[src/rtl/dsp_mac_stream_ctrl_if.sv]
// Operand/result handshake bundle for dsp_mac_stream_ctrl.
// master = producer/consumer side, slave = the MAC controller.
interface dsp_mac_stream_ctrl_if;
  logic        in_valid;
  logic        in_ready;
  logic [17:0] in_a;
  logic [17:0] in_b;
  logic [47:0] in_c;
  logic        out_valid;
  logic        out_ready;
  logic [47:0] out_p;
  logic        out_sat;

  modport master (
    output in_valid, in_a, in_b, in_c, out_ready,
    input  in_ready, out_valid, out_p, out_sat
  );

  modport slave (
    input  in_valid, in_a, in_b, in_c, out_ready,
    output in_ready, out_valid, out_p, out_sat
  );
endinterface

[src/rtl/dsp_mac_stream_ctrl.sv]
// Streaming P = A*B + C front-end: 3-stage pipeline, output FIFO, credit flow control.
// Optional saturation of the 49-bit sum to 48 bits when DSP_MAC_SAT_EN is defined. DEPTH legal range 4..64.
module dsp_mac_stream_ctrl #(
  parameter int DEPTH = 8
) (
  input  logic                 clk,
  input  logic                 rstn,
  dsp_mac_stream_ctrl_if.slave bus,
  output logic                 busy,
  output logic [31:0]          result_cnt
);

  localparam int CW = $clog2(DEPTH + 1);
  localparam int PW = $clog2(DEPTH);
`ifdef DSP_MAC_SAT_EN
  localparam int EW = 49;
`else
  localparam int EW = 48;
`endif

  logic              rstn_q;
  logic [CW-1:0]     credits;
  logic              accept;
  logic              pop;

  logic              s1_v, s2_v, s3_v;
  logic signed [17:0] s1_a, s1_b;
  logic [47:0]       s1_c;
  logic signed [35:0] s2_prod;
  logic [48:0]       s2_c;
  logic [48:0]       sum;
  logic [EW-1:0]     s3_next;
  logic [EW-1:0]     s3_ent;

  logic [EW-1:0]     mem [DEPTH];
  logic [PW-1:0]     wr_ptr, rd_ptr;
  logic [CW-1:0]     count;
  logic              empty;
  logic [EW-1:0]     head;

  function automatic logic [PW-1:0] ptr_next(input logic [PW-1:0] p);
    return (p == PW'(DEPTH - 1)) ? '0 : p + PW'(1);
  endfunction

  assign accept       = bus.in_valid && bus.in_ready;
  assign pop          = bus.out_valid && bus.out_ready;
  // Credits cover every in-flight and queued result, so the FIFO cannot overflow.
  assign bus.in_ready = (credits != '0) && rstn_q;

  always_ff @(posedge clk) begin
    if (!rstn) begin
      rstn_q  <= 1'b0;
      credits <= CW'(DEPTH);
    end else begin
      rstn_q <= 1'b1;
      if (accept && !pop)
        credits <= credits - CW'(1);
      else if (!accept && pop)
        credits <= credits + CW'(1);
    end
  end

  always_ff @(posedge clk) begin
    if (!rstn) begin
      s1_v <= 1'b0;
      s2_v <= 1'b0;
      s3_v <= 1'b0;
    end else begin
      s1_v <= accept;
      s2_v <= s1_v;
      s3_v <= s2_v;
    end
  end

  always_ff @(posedge clk) begin
    if (accept) begin
      s1_a <= bus.in_a;
      s1_b <= bus.in_b;
      s1_c <= bus.in_c;
    end
    s2_prod <= s1_a * s1_b;
    s2_c    <= {s1_c[47], s1_c};
    s3_ent  <= s3_next;
  end

  always_comb begin
    sum     = {{13{s2_prod[35]}}, s2_prod} + s2_c;
    s3_next = '0;
`ifdef DSP_MAC_SAT_EN
    // Bits 48 and 47 disagree only when the true sum does not fit in 48 bits.
    if (sum[48] != sum[47])
      s3_next = sum[48] ? {1'b1, 48'h8000_0000_0000} : {1'b1, 48'h7FFF_FFFF_FFFF};
    else
      s3_next = {1'b0, sum[47:0]};
`else
    s3_next = sum[47:0];
`endif
  end

  always_ff @(posedge clk) begin
    if (s3_v)
      mem[wr_ptr] <= s3_ent;
  end

  always_ff @(posedge clk) begin
    if (!rstn) begin
      wr_ptr     <= '0;
      rd_ptr     <= '0;
      count      <= '0;
      result_cnt <= '0;
    end else begin
      if (s3_v)
        wr_ptr <= ptr_next(wr_ptr);
      if (pop) begin
        rd_ptr     <= ptr_next(rd_ptr);
        result_cnt <= result_cnt + 32'd1;
      end
      if (s3_v && !pop)
        count <= count + CW'(1);
      else if (!s3_v && pop)
        count <= count - CW'(1);
    end
  end

  assign empty         = (count == '0);
  assign head          = mem[rd_ptr];
  assign bus.out_valid = !empty;
  assign bus.out_p     = empty ? '0 : head[47:0];
`ifdef DSP_MAC_SAT_EN
  assign bus.out_sat   = empty ? 1'b0 : head[48];
`else
  assign bus.out_sat   = 1'b0;
`endif

  assign busy = s1_v || s2_v || s3_v || !empty;

endmodule

[src/flat_wrapper.sv]
// flat-port wrapper written by rule: the top's interface ports become plain ports
module dsp_mac_stream_ctrl_flat 
#(
  parameter int DEPTH = 8
)
  (clk, rstn, busy, result_cnt, bus_in_valid, bus_in_a, bus_in_b, bus_in_c, bus_out_ready, bus_in_ready, bus_out_valid, bus_out_p, bus_out_sat);
  dsp_mac_stream_ctrl_if bus_i ();
  input  logic clk;
  input  logic rstn;
  output logic busy;
  output logic [31:0] result_cnt;
  input wire logic [$bits(bus_i.in_valid)-1:0] bus_in_valid;
  input wire logic [$bits(bus_i.in_a)-1:0] bus_in_a;
  input wire logic [$bits(bus_i.in_b)-1:0] bus_in_b;
  input wire logic [$bits(bus_i.in_c)-1:0] bus_in_c;
  input wire logic [$bits(bus_i.out_ready)-1:0] bus_out_ready;
  output wire logic [$bits(bus_i.in_ready)-1:0] bus_in_ready;
  output wire logic [$bits(bus_i.out_valid)-1:0] bus_out_valid;
  output wire logic [$bits(bus_i.out_p)-1:0] bus_out_p;
  output wire logic [$bits(bus_i.out_sat)-1:0] bus_out_sat;
  assign bus_i.in_valid = bus_in_valid;
  assign bus_i.in_a = bus_in_a;
  assign bus_i.in_b = bus_in_b;
  assign bus_i.in_c = bus_in_c;
  assign bus_i.out_ready = bus_out_ready;
  assign bus_in_ready = bus_i.in_ready;
  assign bus_out_valid = bus_i.out_valid;
  assign bus_out_p = bus_i.out_p;
  assign bus_out_sat = bus_i.out_sat;
  dsp_mac_stream_ctrl #(.DEPTH(DEPTH)) u_core (.clk(clk), .rstn(rstn), .bus(bus_i), .busy(busy), .result_cnt(result_cnt));
endmodule
[config.mk]
export PLATFORM = ihp-sg13g2
export DESIGN_NAME = dsp_mac_stream_ctrl_flat
export DESIGN_NICKNAME = d
export VERILOG_FILES = /design/src/rtl/dsp_mac_stream_ctrl_if.sv /design/src/rtl/dsp_mac_stream_ctrl.sv /design/src/flat_wrapper.sv
export SDC_FILE = /design/constraint.sdc
export NUM_CORES = 2
export LEC_CHECK = 0
export BUFFER_PORTS_ARGS = -buffer_cell sg13g2_buf_2
export CORE_ASPECT_RATIO = 1.5
export CORE_UTILIZATION = 48
export CTS_CLUSTER_SIZE = 8
export DETAILED_ROUTE_END_ITERATION = 8
export PLACE_DENSITY = 0.68
export SETUP_SLACK_MARGIN = 0.05
export SYNTH_ARGS = -nofsm -noshare
export SYNTH_HDL_FRONTEND = slang
export SYNTH_SLANG_ARGS = --single-unit
[constraint.sdc]
create_clock -name clk -period 3.45 [get_ports clk]
set_input_delay 0 -clock clk [delete_from_list [all_inputs] [get_ports clk]]
set_output_delay 0 -clock clk [all_outputs]
set_load 0.05 [all_outputs]
### Word-level counts from Yosys, hierarchy flattened

Memories as Yosys holds them, arrays and structs flattened. A register that Yosys moved wholly into a read port is not among the register bits.
Cells that the tools add are included.

| storage, ports and cells | value |
|---|---|
| memories kept | 1 |
| RAM bits | 384 |
| bits of input ports | 88 |
| register bits after elaboration | 266 |
| output and inout bits | 84 |
| logic and storage cells | 57 |

Memories:

| name | depth | bits a word | rd ports | clocked after memory_dff | write ports | line | RTL |
|---|---|---|---|---|---|---|---|
| u_core.mem | 8 | 48 | 1 | 1 | 1 | dsp_mac_stream_ctrl.sv:35 | `logic [EW-1:0] mem [DEPTH];` |

| cells by class | value |
|---|---|
| eq/ne operators | 2 |
| reductions and logical operators | 18 |
| add/sub/neg operators | 8 |
| multipliers | 1 |
| muxes and demuxes | 12 |

Operator list:

| operator | count |
|---|---|
| $add 48x48->48 | 1 |
| $mux 48 | 1 |
| $mul 18x18->36 | 1 |
| $add 32x1->32 const B | 1 |
| $mux 4 | 4 |
| $mux 3 | 4 |
| $add 4x1->4 const B | 2 |
| $sub 4x1->4 const B | 2 |
| $logic_and 1x1->1 | 7 |
| $add 3x1->3 const B | 2 |
| $eq 3x3->1 const B | 2 |
| $logic_not 1->1 | 4 |
| $logic_not 4->1 | 1 |
| $reduce_bool 2->1 | 2 |
| $reduce_bool 4->1 | 1 |
| $logic_or 1x1->1 | 3 |
| $mux 1 | 3 |

### Logic depth before layout (Yosys ltp)

| depth | value |
|---|---|
| word-level depth | 7 |
| mapped depth | 34 |

### Least setup slack after synthesis

OpenSTA, ideal clock, no wires.

| path | value |
|---|---|
| kind | register to register |
| start point | register u_core.s1_b[4] |
| end point | register u_core.s2_prod[34] |
| period minus slack after synthesis | 3.790 ns |
| stages on the path, launching flop included | 31 |
| data arrival time | 3.667 ns |
| setup time | 0.122 ns |
| data required time | 3.328 ns |
| slack | -0.340 ns |
| cell sequence | dfrbpq_1 -> buf_8 -> buf_8 -> buf_8 -> nand2_1 -> xor2_1 -> xnor2_1 -> mux2_1 -> nor4_1 -> xnor2_1 -> nand2b_1 -> xor2_1 -> xnor2_1 -> xor2_1 -> nand3_1 -> o21ai_1 -> a21o_1 -> a22oi_1 -> o21ai_1 -> a221oi_1 -> o21ai_1 -> a21oi_1 -> a221oi_1 -> nor2_1 -> o21ai_1 -> and3_2 -> or4_1 -> a21oi_1 -> o21ai_1 -> nand2_1 -> xnor2_1 |

| between the ends | value |
|---|---|
| longest elaborated chain between the ends | 1 |

Ends and longest elaborated chain:

| what | line | RTL |
|---|---|---|
| start: declaration | dsp_mac_stream_ctrl.sv:27 | `logic signed [17:0] s1_a, s1_b;` |
| start signal: assignment | dsp_mac_stream_ctrl.sv:78 | `s1_b <= bus.in_b;` |
| $mul 18x18->36 | dsp_mac_stream_ctrl.sv:81 | `s2_prod <= s1_a * s1_b;` |
| end signal: assignment | dsp_mac_stream_ctrl.sv:81 |  |
| end: declaration | dsp_mac_stream_ctrl.sv:29 | `logic signed [35:0] s2_prod;` |

Every way passes these cells.
A chain may end at the register's enable or synchronous reset.

### Final worst setup path

| path | value |
|---|---|
| start point | register u_core.s1_b[4] |
| end point | register u_core.s2_prod[35] |

The elaborated chain is that of the path after synthesis.

==> results.sh <==
export IMPL_seq_area_um2=32030
export IMPL_synth_xor_area_frac=0.1423
export IMPL_timing_rr_end="u_core.s2_prod[35]"
export IMPL_start_util=0.4837
export IMPL_pre_cts_ws_ps=-876.3
export IMPL_hpwl_um=127800
export IMPL_worst_setup_path_type="reg2reg"
export IMPL_clockBufferDepth=3
export IMPL_cp_depth=33
export IMPL_nWellTaps=0
export IMPL_wl_metal2_um=92550
export IMPL_whs_path_depth=2
export IMPL_cp_end_kind="flip-flop"
export IMPL_clk_latency_ps=360
export IMPL_ant_nets=0
export IMPL_antenna_found_initial=1
export IMPL_drt_drc_violations_left=0
export IMPL_setup_tns_ps=-7622
export IMPL_hold_path_end="u_core.rstn_q"
export IMPL_synth_comb_area_leader="simple AND/OR/NAND/NOR gates"
export IMPL_synthMuxAreaShare=0.1538
export IMPL_cap_violations=0
export IMPL_nets=7120
export IMPL_core_um2=169400
export IMPL_hold_viol=0
export IMPL_multiInputGateArea_um2=44850
export IMPL_via_count=38472
export IMPL_violations="max-fanout violations, negative setup slack"
export IMPL_ioPinCount=172
export IMPL_numPortBuffers=170
export IMPL_timing_rr_start="u_core.s1_b[4]"
export IMPL_die_height_um=541.0
export IMPL_cts_root_buf="buf_16"
export IMPL_finalWorstSetupSlack_ps=-788.6
export IMPL_synth_seq_cells=653
export IMPL_cp_top_family="simple AND/OR/NAND/NOR gates"
export IMPL_slew_violations=0
export IMPL_rsz0062_at_grt="true"
export IMPL_syn_area_per_cell_um2=16.60
export IMPL_wl_metal3_um=62160
export IMPL_synth_cells=4936
export IMPL_critPathBufInv=6
export IMPL_first_pass_iters=5
export IMPL_cts_tree="done"
export IMPL_synth_simple_area_share=0.1560
export IMPL_overflow=0
export IMPL_fmax_mhz=235.9
export IMPL_synth_compound_area_frac=0.09022
export IMPL_holdCritPathClass="in2reg"
export IMPL_relSlewSlack=0.6169
export IMPL_grt_max_degree=17
export IMPL_cts_sinks=653
export IMPL_vias_per_cell=5.458
export IMPL_drt_wl_total_um=162400
export IMPL_synth_seq_area_share=0.3904
export IMPL_skew_ps=25.66
export IMPL_arrival_ps=4460
export IMPL_rows=133
export IMPL_synth_cell_types=41
export IMPL_drive_gt1_frac=0.09083
export IMPL_crit_required_ps=3670
export IMPL_crit_path_max_fanout=7
export IMPL_die_width_um=372.3
export IMPL_start_kind="flip-flop"
export IMPL_gp_congestion=0.5016
export IMPL_max_stage_delay_ps=220
export IMPL_drt_iter0_drc=2145
export IMPL_area_growth_pct=26.20
export IMPL_hold_path_startpoint="rstn"
export IMPL_setup_violations=24
export IMPL_grt_use_total=0.1036
export IMPL_worstMarginPinSlew_ps=960.5
export IMPL_syn_area_um2=81940
export IMPL_fill_cells=8651
export IMPL_cts_clk_slew_worst_paths_ps=30
export IMPL_die_area_um2=201400
export IMPL_numCtsBuffers=99
export IMPL_htree_levels=4
export IMPL_metal4_length_um=7662
export IMPL_reg2reg_depth=33
export IMPL_status="finished with violations"
export IMPL_synth_warnings=1
export IMPL_wl_per_cell_um=23.04
export IMPL_first_global_vias=38224
export IMPL_r2r_slack_ps=-790
export IMPL_ys_flop_type="dfrbpq_1"
export IMPL_finalCritPeriodShare=1.229
export IMPL_grt_pass1_wl_um=253500
export IMPL_drv_fanout=1
export IMPL_cp_slowest_cell="dfrbpq_2"
export IMPL_fin_crit_ps=4239
[kinds of logic (layout without fill, tap and decap cells)]
kind of cell    after synthesis  after routing
compound gates              747            747
other cells                   2            657
xor+xnor                    803            803
simple gates               1542           1542
mux                         589            589
buf+inv                     600           2058
flops                       653            653
[cells in the mapped netlist (2+ instances only)]
library cell / count / area (um^2)
buf_16: 5 / 226.8
or2_1: 82 / 743.9
nor2_1: 303 / 2199
xor2_1: 193 / 2801
nand3b_1: 9 / 114.3
nor3_1: 53 / 480.8
or4_1: 7 / 101.6
nand3_1: 67 / 607.8
mux2_1: 493 / 8945
nor2_2: 2 / 21.77
buf_8: 52 / 1227
buf_1: 366 / 2656
mux4_1: 96 / 3658
nand2b_1: 127 / 1152
and4_1: 8 / 116.1
or3_1: 14 / 177.8
a21oi_1: 231 / 2096
nand2_1: 607 / 4405
a221oi_1: 35 / 508.0
and2_1: 92 / 834.6
buf_2: 46 / 417.3
o21ai_1: 317 / 2876
nor4_1: 12 / 130.6
dfrbpq_1: 653 / 31990
xnor2_1: 610 / 8854
buf_4: 28 / 406.4
and3_1: 21 / 266.7
a22oi_1: 93 / 1009
nand2_2: 14 / 152.4
nand4_1: 69 / 751.2
a21o_1: 70 / 889.1
nor2b_1: 51 / 462.7
inv_1: 102 / 555.2
[flip-flops by register name, summed over array words and instances (netlist names), named ones only]
name and count:
u_core.mem 384, u_core.s1_c 48, u_core.s2_c 48, u_core.s3_ent 48
u_core.s2_prod 36, u_core.result_cnt 32, u_core.s1_a 18, u_core.s1_b 18
u_core.count 4, u_core.credits 4, u_core.rd_ptr 3, u_core.wr_ptr 3
u_core.rstn_q 1, u_core.s1_v 1, u_core.s2_v 1, u_core.s3_v 1
[area by class of cell]
type,count,share of cell area
clock buffers,113,0.04957
inverters,103,0.005475
diodes,3,0.0001579
multi-input cells,3681,0.4338
clock inverters,2,0.0001228
repair buffers,1840,0.1553
flip-flops and latches,653,0.3098
tie cells,654,0.04590
[repair_timing]
| item | CTS | global route |
|---|---|---|
| setup endpoints to repair | 32 | 43 |
| resized for setup | 106 | 89 |
| pin swaps | 128 | 147 |
| endpoints found under the hold margin | 98 | 0 |
| setup buffers | 181 | 72 |
| hold buffers | 86 | 0 |
[worst max-delay path by stage]
stage                    from                  to
2_1_floorplan  u_core.s1_a[6]  u_core.s2_prod[35]
3_3_place_gp   u_core.s1_b[4]  u_core.s2_prod[32]
3_5_place_dp   u_core.s1_b[4]  u_core.s2_prod[32]
4_1_cts        u_core.s1_a[4]  u_core.s2_prod[32]
5_1_grt        u_core.s1_b[4]  u_core.s2_prod[35]
6_report       u_core.s1_b[4]  u_core.s2_prod[35]
[worst register-to-register path, delay by kind of cell, from the launching register on]
kind,cells,stage delay [ps]
DFF,1,220
and+or+nand+nor,11,1380
buffers and inverters,6,610
AOI/OAI and AO/OA,11,1180
xor gates and xnor gates,5,700
[metal layers]
layer	up-vias	share of wire	track usage
Metal1	20738	-	-
Metal2	16811	0.57	0.2705
Metal3	915	0.38	0.1479
Metal4	8	0.047	0.006945
Metal5	-	0.00035	0
[placed cells by master (no fill, tap or decap), drive strengths merged, types with 7 or more instances in the layout]
master / n
nor4: 13
mux4: 96
xor2: 193
buf: 1867
a221oi: 35
a21oi: 232
nor2b: 51
dlygate4sd3: 86
and2: 92
xnor2: 610
or3: 14
nand2: 621
a22oi: 93
mux2: 493
nor2: 305
tiehi: 653
o21ai: 317
nand4: 69
or2: 82
nand3b: 9
and3: 22
nand3: 67
or4: 7
inv: 105
nand2b: 128
and4: 8
a21o: 70
nor3: 54
dfrbpq: 653
[metrics by stage]
stage / area [um^2] / hold WS (ps) / instances / utilization
finish: 103400 / 170.4 / 7049 / 0.6104
global route: 103400 / 53.01 / 7046 / 0.6103
CTS: 102600 / 64.91 / 7010 / 0.6056
detailed placement: 94210 / 152.4 / 6628 / 0.5561
global placement: 94200 / 153.0 / 6627 / 0.5561
floorplan: 86900 / 32.23 / 5588 / -
Power is not shown: default switching activity piles up to over one toggle a cycle in this logic, so the estimate is an artifact.
